<file path="src/rtl/stopwatch_pkg.sv">
// Shared types and constants for the MM:SS stopwatch core.
// Digits are held as 4-bit BCD values.
package stopwatch_pkg;

  localparam int DIGIT_W = 4;
  localparam int SEC_MAX = 59;

  typedef logic [DIGIT_W-1:0] bcd_t;

  typedef struct packed {
    bcd_t min1;
    bcd_t min0;
    bcd_t sec1;
    bcd_t sec0;
  } time_t;

  function automatic logic bcd_is_zero(bcd_t d);
    return d == '0;
  endfunction

endpackage

</file>
<file path="src/rtl/stopwatch_core_counter.sv">
// Two-digit BCD field counter, wrapping 00..MAX in both directions.
// bcd_field_counter: used for both the seconds and the minutes field.
module bcd_field_counter
  import stopwatch_pkg::*;
#(
  parameter int MAX = 59
) (
  input  logic clk,
  input  logic reset,
  input  logic inc,
  input  logic dec,
  output bcd_t tens,
  output bcd_t units,
  output logic at_max,
  output logic at_zero
);

  localparam bcd_t MT = bcd_t'(MAX / 10);
  localparam bcd_t MU = bcd_t'(MAX % 10);

  assign at_max  = (tens == MT) && (units == MU);
  assign at_zero = bcd_is_zero(tens) && bcd_is_zero(units);

  always_ff @(posedge clk) begin
    if (reset) begin
      tens  <= '0;
      units <= '0;
    end else if (inc) begin
      if (at_max) begin
        tens  <= '0;
        units <= '0;
      end else if (units == 4'd9) begin
        tens  <= tens + 4'd1;
        units <= '0;
      end else begin
        units <= units + 4'd1;
      end
    end else if (dec) begin
      if (at_zero) begin
        tens  <= MT;
        units <= MU;
      end else if (bcd_is_zero(units)) begin
        tens  <= tens - 4'd1;
        units <= 4'd9;
      end else begin
        units <= units - 4'd1;
      end
    end
  end

endmodule

</file>
<file path="src/rtl/stopwatch_core.sv">
// MM:SS BCD stopwatch with up/down count, adjust, pause and wrap/expiry.
// Optional lap hold display is enabled with `define LAP_EN.
module stopwatch_core
  import stopwatch_pkg::*;
#(
  parameter int MIN_MAX = 59,
  parameter int DIGIT_W = 4
) (
  input  logic               clk,
  input  logic               reset,
  input  logic               tick_en,
  input  logic               adj_tick,
  input  logic               pause,
  input  logic               adjust,
  input  logic               select,
  input  logic               dir,
  output logic [DIGIT_W-1:0] min1,
  output logic [DIGIT_W-1:0] min0,
  output logic [DIGIT_W-1:0] sec1,
  output logic [DIGIT_W-1:0] sec0,
  output logic               paused,
  output logic               wrap,
  output logic               expired
`ifdef LAP_EN
  ,
  input  logic               lap
`endif
);

  logic  pause_q;
  logic  s_max, s_zero, m_max, m_zero;
  logic  run, up, down, adj_s, adj_m;
  logic  wrap_d, exp_d, rise;
  time_t live, shown;

  assign rise  = pause & ~pause_q;
  assign run   = ~adjust & ~paused & tick_en;
  assign up    = run & ~dir;
  // a running down-count parked at 00:00 simply holds
  assign down  = run & dir & ~(s_zero & m_zero);
  assign adj_s = adjust & adj_tick & select;
  assign adj_m = adjust & adj_tick & ~select;

  assign wrap_d = up & s_max & m_max;
  assign exp_d  = down & m_zero & bcd_is_zero(live.sec1)
                & (live.sec0 == 4'd1);

  bcd_field_counter #(.MAX(SEC_MAX)) u_sec (
    .clk     (clk),
    .reset   (reset),
    .inc     (up | adj_s),
    .dec     (down),
    .tens    (live.sec1),
    .units   (live.sec0),
    .at_max  (s_max),
    .at_zero (s_zero)
  );

  bcd_field_counter #(.MAX(MIN_MAX)) u_min (
    .clk     (clk),
    .reset   (reset),
    .inc     ((up & s_max) | adj_m),
    .dec     (down & s_zero),
    .tens    (live.min1),
    .units   (live.min0),
    .at_max  (m_max),
    .at_zero (m_zero)
  );

  always_ff @(posedge clk) begin
    if (reset) begin
      pause_q <= 1'b0;
      paused  <= 1'b0;
      wrap    <= 1'b0;
      expired <= 1'b0;
    end else begin
      pause_q <= pause;
      paused  <= rise ? ~paused : (paused | exp_d);
      wrap    <= wrap_d;
      expired <= exp_d;
    end
  end

`ifdef LAP_EN
  logic  lap_q;
  time_t cap;

  always_ff @(posedge clk) begin
    if (reset) begin
      lap_q <= 1'b0;
      cap   <= '0;
    end else begin
      lap_q <= lap;
      if (lap & ~lap_q) cap <= live;
    end
  end

  assign shown = lap_q ? cap : live;
`else
  assign shown = live;
`endif

  assign min1 = shown.min1;
  assign min0 = shown.min0;
  assign sec1 = shown.sec1;
  assign sec0 = shown.sec0;

endmodule

</file>
<file path="config.mk">
export PLATFORM = asap7
export DESIGN_NAME = stopwatch_core
export DESIGN_NICKNAME = d
export VERILOG_FILES = /design/src/rtl/stopwatch_pkg.sv /design/src/rtl/stopwatch_core_counter.sv /design/src/rtl/stopwatch_core.sv
export SDC_FILE = /design/constraint.sdc
export NUM_CORES = 1
export LEC_CHECK = 0
export BUFFER_PORTS_ARGS = -buffer_cell BUFx2_ASAP7_75t_R
export CAP_MARGIN = 20
export CORE_ASPECT_RATIO = 0.7
export CORE_MARGIN = 2.5
export CORE_UTILIZATION = 31
export CORNER = BC
export CTS_BUF_LIST = BUFx16f_ASAP7_75t_R
export CTS_CLUSTER_SIZE = 16
export DETAILED_ROUTE_END_ITERATION = 12
export GPL_TIMING_DRIVEN = 0
export PLACE_DENSITY = 0.58
export SLEW_MARGIN = 20
export SYNTH_ARGS = -nofsm -noshare
export SYNTH_HDL_FRONTEND = slang
export SYNTH_HIERARCHICAL = 1
export SYNTH_MINIMUM_KEEP_SIZE = 0
export SYNTH_SLANG_ARGS = --single-unit
</file>
<file path="constraint.sdc">
# times in ps, capacitances in fF
create_clock -name clk -period 290 [get_ports clk]
set_input_delay 29 -clock clk [delete_from_list [all_inputs] [get_ports clk]]
set_output_delay 29 -clock clk [all_outputs]
set_load 5 [all_outputs]
</file>
# ---- Word-level counts from Yosys, hierarchy flattened
# Cells that the tools add are included.
dict set report word_totals {
  ff_bits 20
  in_bits 8
  out_inout_bits 19
  elab_cells 87
}
dict set report op_classes {
  addsub 8
  eq_ne 7
  mux 25
  bitwise_logic 25
  reduce_logical 14
}
# operator n
set op_table {}
lappend op_table {{2-to-1 mux 4 bit} 24}
lappend op_table {{adder 4 x 1 -> 4 bit (second input constant)} 4}
lappend op_table {{bitwise AND 1 bit} 16}
lappend op_table {{zero test 4 bit} 4}
lappend op_table {{subtractor 4 x 1 -> 4 bit (second input constant)} 4}
lappend op_table {{== test 4 x 3 -> 1 bit (second input constant)} 2}
lappend op_table {{== test 4 bit (second input constant)} 2}
lappend op_table {{inequality test 3 bit (second input constant)} 2}
lappend op_table {{NOT 1 bit} 6}
lappend op_table {{AND reduction 3 bit} 2}
lappend op_table {{nonzero test 3 bit} 2}
lappend op_table {{== test 4 x 1 -> 1 bit (second input constant)} 1}
lappend op_table {{logical AND 1 bit} 4}
lappend op_table {{nonzero test 2 bit} 2}
lappend op_table {{OR 1 bit} 3}
lappend op_table {{2-to-1 mux 1 bit} 1}

# ---- Longest topological paths before layout
# Gate-level depths: netlist of the first run.
dict set report depth {
  word_depth 10
  depth_mapped 11
  ltp_nobuf 10
}

# ---- Cells and area by module
# The synthesis of the first run kept the hierarchy.
# module n_inst cells_each area_each_um2 seq_area_each_um2
set by_module_without_submodules {}
lappend by_module_without_submodules {bcd_field_counter 2 79 9.346 2.333}
lappend by_module_without_submodules {stopwatch_core 1 32 3.558 1.166}

# ---- Worst setup path after synthesis of the first run
# No wires, ideal clock.
dict set report synth_path {
  kind {register to register}
  start {reg u_sec.tens[1]}
  end {reg u_min.tens[0]}
  setup_time_ps 15.0
  arrival_ps 248.6
  required_time_ps 275.0
  setup_slack_ps 26.3
  stages_incl_launch_ff 11
  n_path_buf 1
  synth_period_minus_slack_ps 263.7
  path_cell_list {DFFHQNx1 -> INVx2 -> OR5x1 -> OR2x2 -> INVx1 -> AO32x1 -> BUFx2 -> AND3x1 -> OAI21x1 -> XNOR2x2 -> AND2x2}
}
dict set report synth_between {
  elab_cells_between_ends 15
  classes_between {2 x eq/ne; 1 x mux; 6 x bitwise; 6 x reduce/logical}
}
# element line
set synth_rtl {}
lappend synth_rtl {{start, declared} stopwatch_core_counter.sv:12} ;# output bcd_t tens,
lappend synth_rtl {{start signal, assigned} stopwatch_core_counter.sv:33} ;# tens <= tens + 4'd1;
lappend synth_rtl {{start signal, assigned} stopwatch_core_counter.sv:43} ;# tens <= tens - 4'd1;
lappend synth_rtl {{== test 4 x 3 -> 1 bit *} stopwatch_core_counter.sv:21} ;# assign at_max = (tens == MT) && (units == MU);
lappend synth_rtl {{logical AND 1 bit *} stopwatch_core_counter.sv:21}
lappend synth_rtl {{net s_max} stopwatch_core.sv:31} ;# logic s_max, s_zero, m_max, m_zero;
lappend synth_rtl {{bitwise AND 1 bit *} stopwatch_core.sv:62} ;# .inc ((up & s_max) | adj_m),
lappend synth_rtl {{OR 1 bit *} stopwatch_core.sv:62}
lappend synth_rtl {{inequality test 3 bit (no line) (tied with other cells)} -}
lappend synth_rtl {{AND reduction 3 bit (no line)} -}
lappend synth_rtl {{end signal, assigned} stopwatch_core_counter.sv:33}
lappend synth_rtl {{end signal, assigned} stopwatch_core_counter.sv:43}
lappend synth_rtl {{end, declared} stopwatch_core_counter.sv:12}
# Mark *: on every way through the listed nets, which the timed path passes. The rest lies on a longest branch.
# A chain may end at the register's enable or synchronous reset.

# ---- Final worst setup path of the first run
dict set report layout_path {
  start {reg u_min.units[0]}
  end {reg u_min.tens[0]}
}
dict set report layout_between {
  elab_chain_len 8
  elab_cells_between_ends 16
  classes_between {2 x eq/ne; 4 x mux; 4 x bitwise; 6 x reduce/logical}
}
# element line
set layout_lines {}
lappend layout_lines {{start, declared} stopwatch_core_counter.sv:13} ;# output bcd_t units,
lappend layout_lines {{start signal, assigned} stopwatch_core_counter.sv:36} ;# units <= units + 4'd1;
lappend layout_lines {{start signal, assigned} stopwatch_core_counter.sv:46} ;# units <= units - 4'd1;
lappend layout_lines {{zero test 4 bit} stopwatch_pkg.sv:18} ;# return d == '0;
lappend layout_lines {{logical AND 1 bit} stopwatch_core_counter.sv:22} ;# assign at_zero = bcd_is_zero(tens) && bcd_is_zero(units);
lappend layout_lines {{net m_zero} stopwatch_core.sv:31}
lappend layout_lines {{bitwise AND 1 bit} stopwatch_core.sv:40} ;# assign down = run & dir & ~(s_zero & m_zero);
lappend layout_lines {{NOT 1 bit} stopwatch_core.sv:40}
lappend layout_lines {{bitwise AND 1 bit} stopwatch_core.sv:40}
lappend layout_lines {{net down} stopwatch_core.sv:32} ;# logic run, up, down, adj_s, adj_m;
lappend layout_lines {{bitwise AND 1 bit} stopwatch_core.sv:63} ;# .dec (down & s_zero),
lappend layout_lines {{nonzero test 2 bit (no line)} -}
lappend layout_lines {{AND reduction 3 bit (no line)} -}
# The timed path passes the listed nets, and every way through them passes these cells. The select of a mux whose other input is x is not followed.

==> results of run 1 <==
## registers in the layout, indices dropped and copies added (netlist names)
name / count
paused: 1
u_min/units: 4
u_sec/tens: 4
expired: 1
pause_q: 1
wrap: 1
u_min/tens: 4
u_sec/units: 4
## layer usage
layer	vias to the layer above	global-route usage	wire [µm]	share of wire
M3	91	0.05725	213	0.43
M4	19	0.01223	40	0.081
M7	-	0	0	0
M6	0	0	0	0
M2	975	0.07831	218	0.44
M5	0	0.01177	25	0.050
M1	729	-	-	-
## worst max-delay path: stages (launching register included)
cell                  delay [ps]
DFFHQNx1_ASAP7_75t_R          38
BUFx6f_ASAP7_75t_R            17
AND4x1_ASAP7_75t_R            25
AND4x2_ASAP7_75t_R            30
AND2x2_ASAP7_75t_R            18
NOR2x1_ASAP7_75t_R            21
AND2x2_ASAP7_75t_R            28
AND4x1_ASAP7_75t_R            18
OAI21x1_ASAP7_75t_R           24
XNOR2x2_ASAP7_75t_R           28
AND2x2_ASAP7_75t_R            14
## through the flow
step	worst slack (ps)	std cells	hold slack [ps]	util	instance area, µm²
floorplan	26.34	190	23.73	-	22.25
global placement	11.49	266	48.02	0.3776	25.60
detailed placement	12.20	266	48.25	0.3776	25.60
CTS	16.35	270	17.39	0.3927	26.62
global route	6.750	270	19.12	0.3927	26.62
finish	16.23	270	18.60	0.3927	26.62
## how the worst max path moves through the flow
stage / cells past startpoint / endpoint / from / slack, ps
after detailed placement: 10 / u_min/tens[0]$_SDFFE_PP0P_ / u_min/units[0]$_SDFFE_PP0P_ / 12
after CTS: 10 / u_min/tens[0]$_SDFFE_PP0P_ / u_min/units[0]$_SDFFE_PP0P_ / 16
after global routing: 10 / u_min/tens[2]$_SDFFE_PP0P_ / u_min/units[0]$_SDFFE_PP0P_ / 7
after global placement: 10 / u_min/tens[0]$_SDFFE_PP0P_ / u_min/units[0]$_SDFFE_PP0P_ / 11
final: 10 / u_min/tens[0]$_SDFFE_PP0P_ / u_min/units[0]$_SDFFE_PP0P_ / 16
after floorplan: 10 / u_min/tens[0]$_SDFFE_PP0P_ / u_sec/tens[1]$_SDFFE_PP0P_ / 26
## area by class of cell
cell class | count | area [µm²]
fill | 366 | 41.17
multi-input combinational | 129 | 13.84
sequential | 20 | 5.832
timing repair buffer | 26 | 1.895
tap | 50 | 1.458
inverter | 31 | 1.414
buffer | 10 | 1.166
clock buffer | 3 | 0.9623
clock inverter | 1 | 0.05832
## cells in the final DEF, fill, tap and decap left out, drive strengths merged
| cell type | count |
|---|---|
| BUF | 39 |
| INV | 32 |
| DFFHQN | 20 |
| AND2 | 14 |
| OA21 | 12 |
| AND3 | 11 |
| OAI21 | 10 |
| AND4 | 10 |
| NAND2 | 9 |
| XNOR2 | 8 |
| OR3 | 8 |
| NOR2 | 7 |
| OR4 | 7 |
| OA211 | 6 |
| AO32 | 5 |
| OR2 | 5 |
| AO221 | 4 |
| OR5 | 3 |
| AOI21 | 3 |
| AO21 | 2 |
| AOI221 | 2 |
| AO22 | 1 |
| AOI211 | 1 |
| AND5 | 1 |
## power by group through the flow
stage / Sequential [W] / Combinational (W) / Clock [W]
finish: 0.000117 / 0.000100 / 0.000139
detailed placement: 0.000119 / 0.000100 / 0
floorplan: 0.000119 / 0.0000845 / 0
global route: 0.000117 / 0.000105 / 0.000144
CTS: 0.000117 / 0.000101 / 0.000141
global placement: 0.000119 / 0.000100 / 0
## logic make-up after synthesis
group / Yosys count / share of synthesized area
simple gates: 75 / 0.3172
flops: 20 / 0.2621
compound gates: 46 / 0.2471
xor+xnor: 8 / 0.05767
buf+inv: 41 / 0.1160
==> out/qor.log, run 1 <==
INFO  timing         hold_viol=0
INFO  timing         final_period_minus_worst_setup_slack=273.8ps
INFO  pwr            internal_power=0.0002565W
INFO  pwr            report.power.total=0.0003563W
INFO  timing         setup_viol=0
INFO  drt            detailroute.via_count=1814
INFO  synth          synth-seq-area-share=0.2621
INFO  clock_network  cts_post_setup_buffers_inserted=0
INFO  drt            via_density_per_instance=6.719
INFO  pwr            power.density=13380nW/µm²
INFO  pwr            cellLeakagePower=18.90nW
INFO  critical_path  timing.critical_path.fanout_max=10
INFO  critical_path  critical_path_class=register to register
INFO  synth          ys.flop_type=DFFHQNx1_ASAP7_75t_R
INFO  critical_path  timing.critical_path.required=310ps
INFO  drt            dr.pass1.iters=3
INFO  global_routing grt_overflow_total=0
INFO  worst_hold_path hold_start=reset
INFO  critical_path  critical_path.reg2reg.startpoint=u_min/units[0]$_SDFFE_PP0P_
INFO  floorplan      initial_utilization=0.3282
INFO  synth          mappedNetlistNets=198
INFO  worst_hold_path hold_path_class=primary input to register
INFO  drt            detailedRoute.firstIterationViolations=42
INFO  drt            drt.antenna.violating_nets=0
INFO  floorplan      die_width=15.13µm
INFO  synth          yosys_synthesis_warning_count=34
INFO  critical_path  timing.critical_path.to_type=register
INFO  global_routing grt_pass1_vias=1578
INFO  placed_design  post-dp-hpwl=393.8µm
INFO  critical_path  worstRegToRegCells=10
INFO  clock_network  number_of_buffers_inserted_for_hold_repair_after_clock_tree_synthesis=0
INFO  pwr            total_switching_power=0.00009975W
INFO  synth          synth_cell_types=30
INFO  floorplan      fp.coreArea=67.80µm²
INFO  synth          synth_top_cells_by_area=DFFHQNx1_ASAP7_75t_R 26%, XNOR2x2_ASAP7_75t_R 5.8%, AND2x2_ASAP7_75t_R 5.5%
INFO  timing         maxSlewViolCount=0
INFO  synth          yosysTopAreaCell=DFFHQNx1_ASAP7_75t_R
INFO  synth          syn_avg_cell_area=0.1171µm²
INFO  global_routing global_route.usage.total=0.03275
INFO  worst_hold_path worst_hold_path.endpoint=u_min/units[0]$_SDFFE_PP0P_
INFO  critical_path  reg2reg_slack=16ps
INFO  layout         antennaDiodeCount=0
INFO  pwr            switching_share=0.2800
INFO  run            maxCapViolCount=0
INFO  clock_network  cts.root.buffer_cell=BUFx16f_ASAP7_75t_R
INFO  clock_network  cts-root-to-sink-buffers=2
INFO  synth          synthesis.area=22.25µm²
INFO  placed_design  finalWeightedCongestion=0.5564
INFO  timing         rsz0062_at_grt=no
INFO  synth          postSynthRegisterBits=20
INFO  clock_network  register_clock_pin_slew_on_the_reported_worst_setup_and_hold_paths=8ps
INFO  synth          netlist.area_leader.share=0.2621
INFO  synth          synth_most_common_cell=INVx1_ASAP7_75t_R
INFO  critical_path  rr_endpoint=u_min/tens[0]$_SDFFE_PP0P_
INFO  timing         max_slew.worst_pin.slew=49.63ps
INFO  clock_network  cts.htree.levels=1
INFO  synth          postSynth.asyncResetShare=0
INFO  pwr            vdd_ir_drop_max=6115µV
INFO  floorplan      die_h=12.09µm
INFO  synth          ys_top_cells_by_count=27 x INVx1_ASAP7_75t_R, 20 x DFFHQNx1_ASAP7_75t_R, 14 x AND2x2_ASAP7_75t_R
INFO  floorplan      number_of_top_level_pins=27
INFO  floorplan      floorplan.die_area=182.8µm²
INFO  critical_path  cp.arrival=294ps
INFO  timing         maxClockFrequency=3653MHz
INFO  pwr            pwr-share-clk=0.390
INFO  global_routing grt_pass1_wl=789µm
INFO  timing         worst_slew_margin_rel=0.8449
INFO  synth          netlist_instances=190
INFO  pwr            power.share.sequential=0.328
INFO  critical_path  start_kind=register
INFO  clock_network  cts_tree=built
INFO  clock_network  cts-buffers-inserted=3
INFO  clock_network  cells_resized_by_post_cts_repair=0
INFO  timing         timing.clock.skew=1.810ps
INFO  floorplan      floorplan.rows=25
INFO  clock_network  cts_num_sinks=20
INFO  drt            detail_route.wl_per_cell=1.837µm
INFO  layout         finalNetCount=229
INFO  drt            drt_wl_total=496µm
INFO  placed_design  port-buffer-count=26
INFO  layout         layout_area_growth_over_synthesis=19.66%
INFO  clock_network  worstSkewPairLatency=29ps
INFO  pwr            comb_power_share=0.282
INFO  timing         final.setup.tns=0ps
INFO  timing         layout_worst_path_cycle_share=0.9440
INFO  layout         fraction_of_final_layout_cells_with_drive_strength_greater_than_1=0.4318
INFO  run_status     outcome=finished, final reports clean
INFO  global_routing grt_max_degree=12
INFO  worst_hold_path min_delay_path_depth=2
INFO  drt            drt_drc_violations_left=0
Note: power is estimated with default switching activity, not from simulation.
==> inputs of run 2 (changes only) <==
--- a/config.mk
+++ b/config.mk
@@ -16,6 +16,7 @@
 export DETAILED_ROUTE_END_ITERATION = 12
 export GPL_TIMING_DRIVEN = 0
 export PLACE_DENSITY = 0.58
+export RECOVER_POWER = 25
 export SLEW_MARGIN = 20
 export SYNTH_ARGS = -nofsm -noshare
 export SYNTH_HDL_FRONTEND = slang
==> run 2 against run 1 <==
Clock skew stayed put; wire length stayed put; utilization is 0.15 points lower; maximum frequency is 0.95% lower; critical path depth stayed put; register-to-register slack worse by 3 ps; largest cell class unchanged.
==> out/qor.log, run 2 (same netlist as run 1, synthesis figures left out) <==
INFO  clock_network  cts.htree.levels=1
INFO  clock_network  worstSkewPairLatency=29ps
INFO  global_routing grt_pass1_vias=1578
INFO  critical_path  timing.critical_path.required=310ps
INFO  critical_path  start_kind=register
INFO  layout         finalNonFillerCells=270
INFO  timing         setup_ws=13.60ps
INFO  critical_path  timing.critical_path.fanout_max=8
INFO  timing         hold_viol=0
INFO  run            maxCapViolCount=0
INFO  critical_path  critical_path.reg2reg.startpoint=u_min/units[1]$_SDFFE_PP0P_
INFO  clock_network  cts_post_setup_buffers_inserted=0
INFO  timing         maxClockFrequency=3618MHz
INFO  drt            drt_wl_total=496µm
INFO  run_status     outcome=finished, final reports clean
INFO  timing         layout_worst_path_cycle_share=0.9531
INFO  clock_network  cells_resized_by_post_cts_repair=0
INFO  floorplan      floorplan.die_area=182.8µm²
INFO  critical_path  rr_endpoint=u_min/tens[0]$_SDFFE_PP0P_
INFO  critical_path  timing.critical_path.to_type=register
INFO  critical_path  timing.critical_path.mode_cell=AND2x2_ASAP7_75t_R
INFO  timing         maxSlewViolCount=0
INFO  pwr            internal_power=0.0002563W
INFO  clock_network  number_of_buffers_inserted_for_hold_repair_after_clock_tree_synthesis=0
INFO  layout         antennaDiodeCount=0
INFO  pwr            power.share.sequential=0.329
INFO  placed_design  finalWeightedCongestion=0.5564
INFO  timing         final.setup.tns=0ps
INFO  drt            drt_drc_violations_left=0
INFO  worst_hold_path worst_hold_path.endpoint=u_min/units[0]$_SDFFE_PP0P_
INFO  timing         worst_slew_margin_rel=0.8449
INFO  critical_path  worstRegToRegCells=10
INFO  worst_hold_path hold_start=reset
INFO  drt            detailroute.via_count=1814
INFO  timing         max_slew.worst_pin.slew=49.63ps
INFO  layout         finalNetCount=229
INFO  critical_path  critical_path_class=register to register
INFO  layout         layout_commonest_cell=BUFx2_ASAP7_75t_R
INFO  clock_network  register_clock_pin_slew_on_the_reported_worst_setup_and_hold_paths=8ps
INFO  global_routing grt_max_degree=12
INFO  clock_network  cts.root.buffer_cell=BUFx16f_ASAP7_75t_R
INFO  timing         setup_viol=0
INFO  clock_network  cts_tree=built
INFO  layout         fraction_of_final_layout_cells_with_drive_strength_greater_than_1=0.4227
INFO  critical_path  path_delay_family=simple AND/OR/NAND/NOR gates
INFO  critical_path  cp.arrival=297ps
INFO  worst_hold_path min_delay_path_depth=2
INFO  drt            dr.pass1.iters=3
INFO  worst_hold_path hold_path_class=primary input to register
INFO  drt            detailedRoute.firstIterationViolations=32
INFO  pwr            comb_power_share=0.281
INFO  layout         commonest_cells_after_routing_fill_and_taps_aside=31 x BUFx2_ASAP7_75t_R, 29 x INVx1_ASAP7_75t_R, 20 x DFFHQNx1_ASAP7_75t_R
INFO  drt            via_density_per_instance=6.719
INFO  floorplan      floorplan.rows=25
INFO  pwr            vdd_ir_drop_max=6115µV
INFO  drt            detail_route.wl_per_cell=1.837µm
INFO  clock_network  cts-root-to-sink-buffers=2
INFO  timing         rsz0062_at_grt=no
INFO  pwr            pwr-share-clk=0.390
INFO  layout         nFillCells=369
INFO  pwr            switching_share=0.2799
INFO  floorplan      die_width=15.13µm
INFO  placed_design  post-dp-hpwl=393.8µm
INFO  drt            drt.antenna.violating_nets=0
INFO  global_routing grt_overflow_total=0
INFO  placed_design  pre_cts_ws=12.20ps
INFO  floorplan      fp.coreArea=67.80µm²
INFO  clock_network  cts_num_sinks=20
INFO  clock_network  cts-buffers-inserted=3
INFO  global_routing grt_pass1_wl=789µm
INFO  layout         layout.core_utilization=0.3912
INFO  placed_design  port-buffer-count=26
INFO  floorplan      number_of_top_level_pins=27
INFO  placed_design  placed_cells_incl_taps=266
INFO  timing         fin_hold_ws=18.60ps
INFO  global_routing global_route.usage.total=0.03275
INFO  timing         final_period_minus_worst_setup_slack=276.4ps
INFO  critical_path  crit_cells=10
INFO  layout         layout_area_growth_over_synthesis=19.20%
INFO  pwr            cellLeakagePower=18.66nW
INFO  critical_path  cp_cell_sequence=BUFx2, AND4x1, AND4x2, AND2x2, NOR2x1, AND2x2, AND4x1, OAI21x1, XNOR2x2, AND2x2
INFO  timing         timing.clock.skew=1.810ps
INFO  critical_path  crit_path_top_delay_cell=DFFHQNx1_ASAP7_75t_R
INFO  critical_path  reg2reg_slack=14ps
INFO  floorplan      die_h=12.09µm
INFO  critical_path  number_of_buffers_and_inverters_on_the_critical_path=1
INFO  pwr            total_switching_power=0.00009963W
INFO  floorplan      initial_utilization=0.3282
INFO  pwr            power.density=13420nW/µm²
INFO  critical_path  slowest_delay=34ps
run 2: cell count changes in the layout (fill, tap and decap cells not counted):
cell,delta
BUFx6f_ASAP7_75t_R,-1
INVx1_ASAP7_75t_R,+2
BUFx2_ASAP7_75t_R,+1
INVx2_ASAP7_75t_R,-2
run 2: worst max-delay path by stage:
stage,start,end,slack [ps]
finish,u_min/units[1]$_SDFFE_PP0P_,u_min/tens[0]$_SDFFE_PP0P_,14
global route,u_min/units[1]$_SDFFE_PP0P_,u_min/tens[2]$_SDFFE_PP0P_,4
CTS,u_min/units[0]$_SDFFE_PP0P_,u_min/tens[0]$_SDFFE_PP0P_,16
detailed placement,u_min/units[0]$_SDFFE_PP0P_,u_min/tens[0]$_SDFFE_PP0P_,12
global placement,u_min/units[0]$_SDFFE_PP0P_,u_min/tens[0]$_SDFFE_PP0P_,11
floorplan,u_sec/tens[1]$_SDFFE_PP0P_,u_min/tens[0]$_SDFFE_PP0P_,26
run 2: cell type report:
cell class / count / area [µm²] / area share
inverters: 31 / 1.385 / 0.05223
clock buffers: 3 / 0.9623 / 0.03628
clock inverters: 1 / 0.05832 / 0.002199
plain buffers: 10 / 1.094 / 0.04123
well taps: 50 / 1.458 / 0.05498
multi-input cells: 129 / 13.84 / 0.5217
flip-flops and latches: 20 / 5.832 / 0.2199
repair buffers: 26 / 1.895 / 0.07147
run 2: power by group through the flow:
stage	combinational (W)	sequential [W]	clock [W]
final	0.000100	0.000117	0.000139
after global routing	0.000105	0.000117	0.000144
after CTS	0.000101	0.000117	0.000141
after detailed placement	0.000100	0.000119	0
after global placement	0.000100	0.000119	0
after floorplan	0.0000845	0.000119	0
run 2: routing by layer:
layer | vias to the layer above | wire length, µm | global-route usage | share of wire
M7 | - | 0 | 0 | 0
M6 | 0 | 0 | 0 | 0
M5 | 0 | 25 | 0.01177 | 0.050
M4 | 19 | 40 | 0.01223 | 0.081
M3 | 91 | 213 | 0.05725 | 0.43
M2 | 975 | 217 | 0.07831 | 0.44
M1 | 729 | - | - | -
run 2: through the flow:
stage                     cell area, µm²  total power [W]
final                              26.52        0.0003560
after floorplan                    22.25        0.0002036
after global placement             25.60        0.0002199
after CTS                          26.62        0.0003584
after detailed placement           25.60        0.0002197
after global routing               26.52        0.0003661
==> inputs of run 3 (changes only) <==
--- a/config.mk
+++ b/config.mk
@@ -5,6 +5,7 @@
 export SDC_FILE = /design/constraint.sdc
 export NUM_CORES = 1
 export LEC_CHECK = 0
+export ABC_AREA = 1
 export BUFFER_PORTS_ARGS = -buffer_cell BUFx2_ASAP7_75t_R
 export CAP_MARGIN = 20
 export CORE_ASPECT_RATIO = 0.7
@@ -15,7 +16,7 @@
 export CTS_CLUSTER_SIZE = 16
 export DETAILED_ROUTE_END_ITERATION = 12
 export GPL_TIMING_DRIVEN = 0
-export PLACE_DENSITY = 0.58
+export PLACE_DENSITY = 0.57
 export RECOVER_POWER = 25
 export SLEW_MARGIN = 20
 export SYNTH_ARGS = -nofsm -noshare
==> run 3 against run 2 <==
Synthesized cell count is 23% higher; setup slack better by 9.8 ps; maximum frequency is 3.7% higher; non-clock buffer count is 4 lower; sequential share of layout area is 3.3 points lower; first-iteration DRC count is 44% lower; synthesized area is 20% higher; critical path depth is 2 higher; largest cell class unchanged; largest power group is now combinational logic.
==> out/qor.log, run 3 <==
INFO  run_status     outcome=finished, final reports clean
INFO  placed_design  post-dp-hpwl=450.7µm
INFO  timing         final_period_minus_worst_setup_slack=266.6ps
INFO  critical_path  crit_path_top_delay_cell=DFFHQNx1_ASAP7_75t_R
INFO  critical_path  timing.critical_path.required=316ps
INFO  timing         maxSlewViolCount=0
INFO  pwr            power.share.sequential=0.275
INFO  pwr            total_switching_power=0.0001863W
INFO  synth          postSynthRegisterBits=20
INFO  timing         maxClockFrequency=3751MHz
INFO  drt            wl_m4=30µm
INFO  synth          synth-seq-area-share=0.2176
INFO  critical_path  slowest_delay=52ps
INFO  clock_network  cts_num_sinks=20
INFO  pwr            pwr-share-clk=0.283
INFO  clock_network  cells_resized_by_post_cts_repair=0
INFO  global_routing global_route.usage.total=0.03141
INFO  timing         setup_viol=0
INFO  synth          postSynth.asyncResetShare=0
INFO  timing         hold_viol=0
INFO  drt            wirelength_m2=252µm
INFO  synth          ys.flop_type=DFFHQNx1_ASAP7_75t_R
INFO  synth          synth_top_cells_by_area=DFFHQNx1_ASAP7_75t_R 22%, NAND2x1_ASAP7_75t_R 8.8%, NOR2x1_ASAP7_75t_R 8.8%
INFO  critical_path  cp_cell_sequence=NAND2x1, NOR2x1, AND2x2, AO21x2, NOR2x2, AND2x2, NOR2x2, INVx5, NAND2x2, NOR2x2, XOR2x1, NOR2x2
INFO  drt            detailedRoute.firstIterationViolations=18
INFO  timing         setup_ws=23.41ps
INFO  clock_network  cts_post_setup_buffers_inserted=0
INFO  placed_design  placed_cells_incl_taps=316
INFO  critical_path  timing.critical_path.fanout_max=6
INFO  synth          syn_avg_cell_area=0.1145µm²
INFO  floorplan      floorplan.die_area=205.9µm²
INFO  placed_design  port-buffer-count=26
INFO  critical_path  timing.critical_path.to_type=register
INFO  drt            dr.pass1.iters=2
INFO  critical_path  cp.arrival=293ps
INFO  floorplan      floorplan.rows=28
INFO  drt            top_layer_used=M5
INFO  layout         antennaDiodeCount=0
INFO  timing         fin_hold_ws=14.90ps
INFO  layout         fraction_of_final_layout_cells_with_drive_strength_greater_than_1=0.3788
INFO  synth          mappedNetlistNets=242
INFO  timing         rsz0062_at_grt=no
INFO  global_routing grt_pass1_vias=1661
INFO  drt            drt.antenna.violating_nets=0
INFO  clock_network  number_of_buffers_inserted_for_hold_repair_after_clock_tree_synthesis=0
INFO  run            maxCapViolCount=0
INFO  pwr            power.density=15690nW/µm²
INFO  worst_hold_path hold_path_class=primary input to register
INFO  drt            route.m3.wl=216µm
INFO  pwr            vdd_ir_drop_max=7323µV
INFO  placed_design  pre_cts_ws=17.05ps
INFO  synth          netlist_instances=234
INFO  floorplan      die_h=12.78µm
INFO  clock_network  cts.htree.levels=1
INFO  critical_path  critical_path_class=register to register
INFO  pwr            comb_power_share=0.443
INFO  drt            drt_drc_violations_left=0
INFO  timing         worst_slew_margin_rel=0.8526
INFO  layout         layout_commonest_cell=INVx1_ASAP7_75t_R
INFO  floorplan      die_width=16.11µm
INFO  floorplan      initial_utilization=0.3202
INFO  timing         timing.clock.skew=1.923ps
INFO  synth          netlist.area_leader.share=0.2176
INFO  global_routing grt_max_degree=12
INFO  timing         layout_worst_path_cycle_share=0.9193
INFO  synth          synth_most_common_cell=INVx1_ASAP7_75t_R
INFO  clock_network  cts-buffers-inserted=3
INFO  layout         layout_area_growth_over_synthesis=16.70%
INFO  pwr            internal_power=0.0003043W
INFO  timing         max_slew.worst_pin.slew=47.17ps
INFO  synth          yosys_synthesis_warning_count=34
INFO  layout         layout.core_utilization=0.3737
INFO  critical_path  timing.critical_path.mode_cell=NOR2x2_ASAP7_75t_R
INFO  placed_design  finalWeightedCongestion=0.5499
INFO  synth          synthesis.area=26.80µm²
INFO  floorplan      fp.coreArea=83.69µm²
INFO  global_routing grt_pass1_wl=845µm
INFO  global_routing grt_overflow_total=0
INFO  clock_network  cts-root-to-sink-buffers=2
INFO  drt            via_density_per_instance=5.625
INFO  synth          yosysTopAreaCell=DFFHQNx1_ASAP7_75t_R
INFO  clock_network  cts_tree=built
INFO  layout         finalNonFillerCells=320
INFO  pwr            cellLeakagePower=20.39nW
INFO  clock_network  worstSkewPairLatency=29ps
INFO  synth          synth_cell_types=30
INFO  clock_network  register_clock_pin_slew_on_the_reported_worst_setup_and_hold_paths=9ps
INFO  synth          ys_top_cells_by_count=32 x INVx1_ASAP7_75t_R, 27 x NAND2x1_ASAP7_75t_R, 27 x NOR2x1_ASAP7_75t_R
INFO  clock_network  cts.root.buffer_cell=BUFx16f_ASAP7_75t_R
INFO  floorplan      number_of_top_level_pins=27
INFO  layout         commonest_cells_after_routing_fill_and_taps_aside=32 x INVx1_ASAP7_75t_R, 29 x BUFx2_ASAP7_75t_R, 27 x NOR2x1_ASAP7_75t_R, 27 x NAND2x1_ASAP7_75t_R
INFO  layout         finalNetCount=273
INFO  critical_path  start_kind=register
INFO  pwr            switching_share=0.3797
INFO  timing         final.setup.tns=0ps
INFO  drt            detailroute.via_count=1800
INFO  drt            drt_wl_total=520µm
INFO  drt            detail_route.wl_per_cell=1.625µm
run 3: path summary, 6_finish.rpt:
check                              from                         end  slack [ps]  cells past startpoint
max          u_min/tens[0]$_SDFFE_PP0P_  u_min/tens[0]$_SDFFE_PP0P_          23                     12
min                               pause          pause_q$_SDFF_PP0_          15                      2
max reg2reg  u_min/tens[0]$_SDFFE_PP0P_  u_min/tens[0]$_SDFFE_PP0P_          23                     12
min reg2reg          pause_q$_SDFF_PP0_           paused$_SDFF_PP0_          51                      3
run 3: cell families (layout without fill, tap and decap cells):
family | Yosys count | count (layout) | share of synthesized area
flip-flops | 20 | 20 | 0.2176
XOR/XNOR | 8 | 8 | 0.04897
AND/OR/NAND/NOR | 102 | 102 | 0.3928
buffers and inverters | 47 | 77 | 0.1045
AO/OA/AOI/OAI | 57 | 57 | 0.2361
run 3: stage by stage:
step / power, W / instance area, µm²
2_1_floorplan: 0.0003287 / 26.80
3_3_place_gp: 0.0003564 / 30.33
3_5_place_dp: 0.0003569 / 30.33
4_1_cts: 0.0004962 / 31.35
5_1_grt: 0.0005086 / 31.27
6_report: 0.0004906 / 31.27
run 3: critical path: cells and delay by family, from the launching register on:
kind            cells  cell delay (ps)
buf+inv             1               11
flops               1               52
simple gates        9              153
compound gates      1               21
xor+xnor            1               22
run 3: power by group through the flow:
stage               clock, W  sequential, W  combinational [W]
floorplan                  0       0.000136           0.000193
global placement           0       0.000138           0.000219
detailed placement         0       0.000138           0.000219
CTS                 0.000141       0.000135           0.000220
global route        0.000144       0.000136           0.000229
finish              0.000139       0.000135           0.000217
run 3: area by class of cell:
class	instances	area, µm²
repair buffers	26	1.895
plain buffers	6	0.6561
flip-flops and latches	20	5.832
well taps	56	1.633
inverters	41	2.070
multi-input cells	167	18.17
fillers	442	52.42
clock inverters	1	0.05832
clock buffers	3	0.9623
run 3: metal layers:
metal / global-route usage / up-vias
M4: 0.009762 / 17
M7: 0 / -
M6: 0 / 0
M1: - / 779
M2: 0.08112 / 947
M3: 0.05266 / 57
M5: 0.009324 / 0
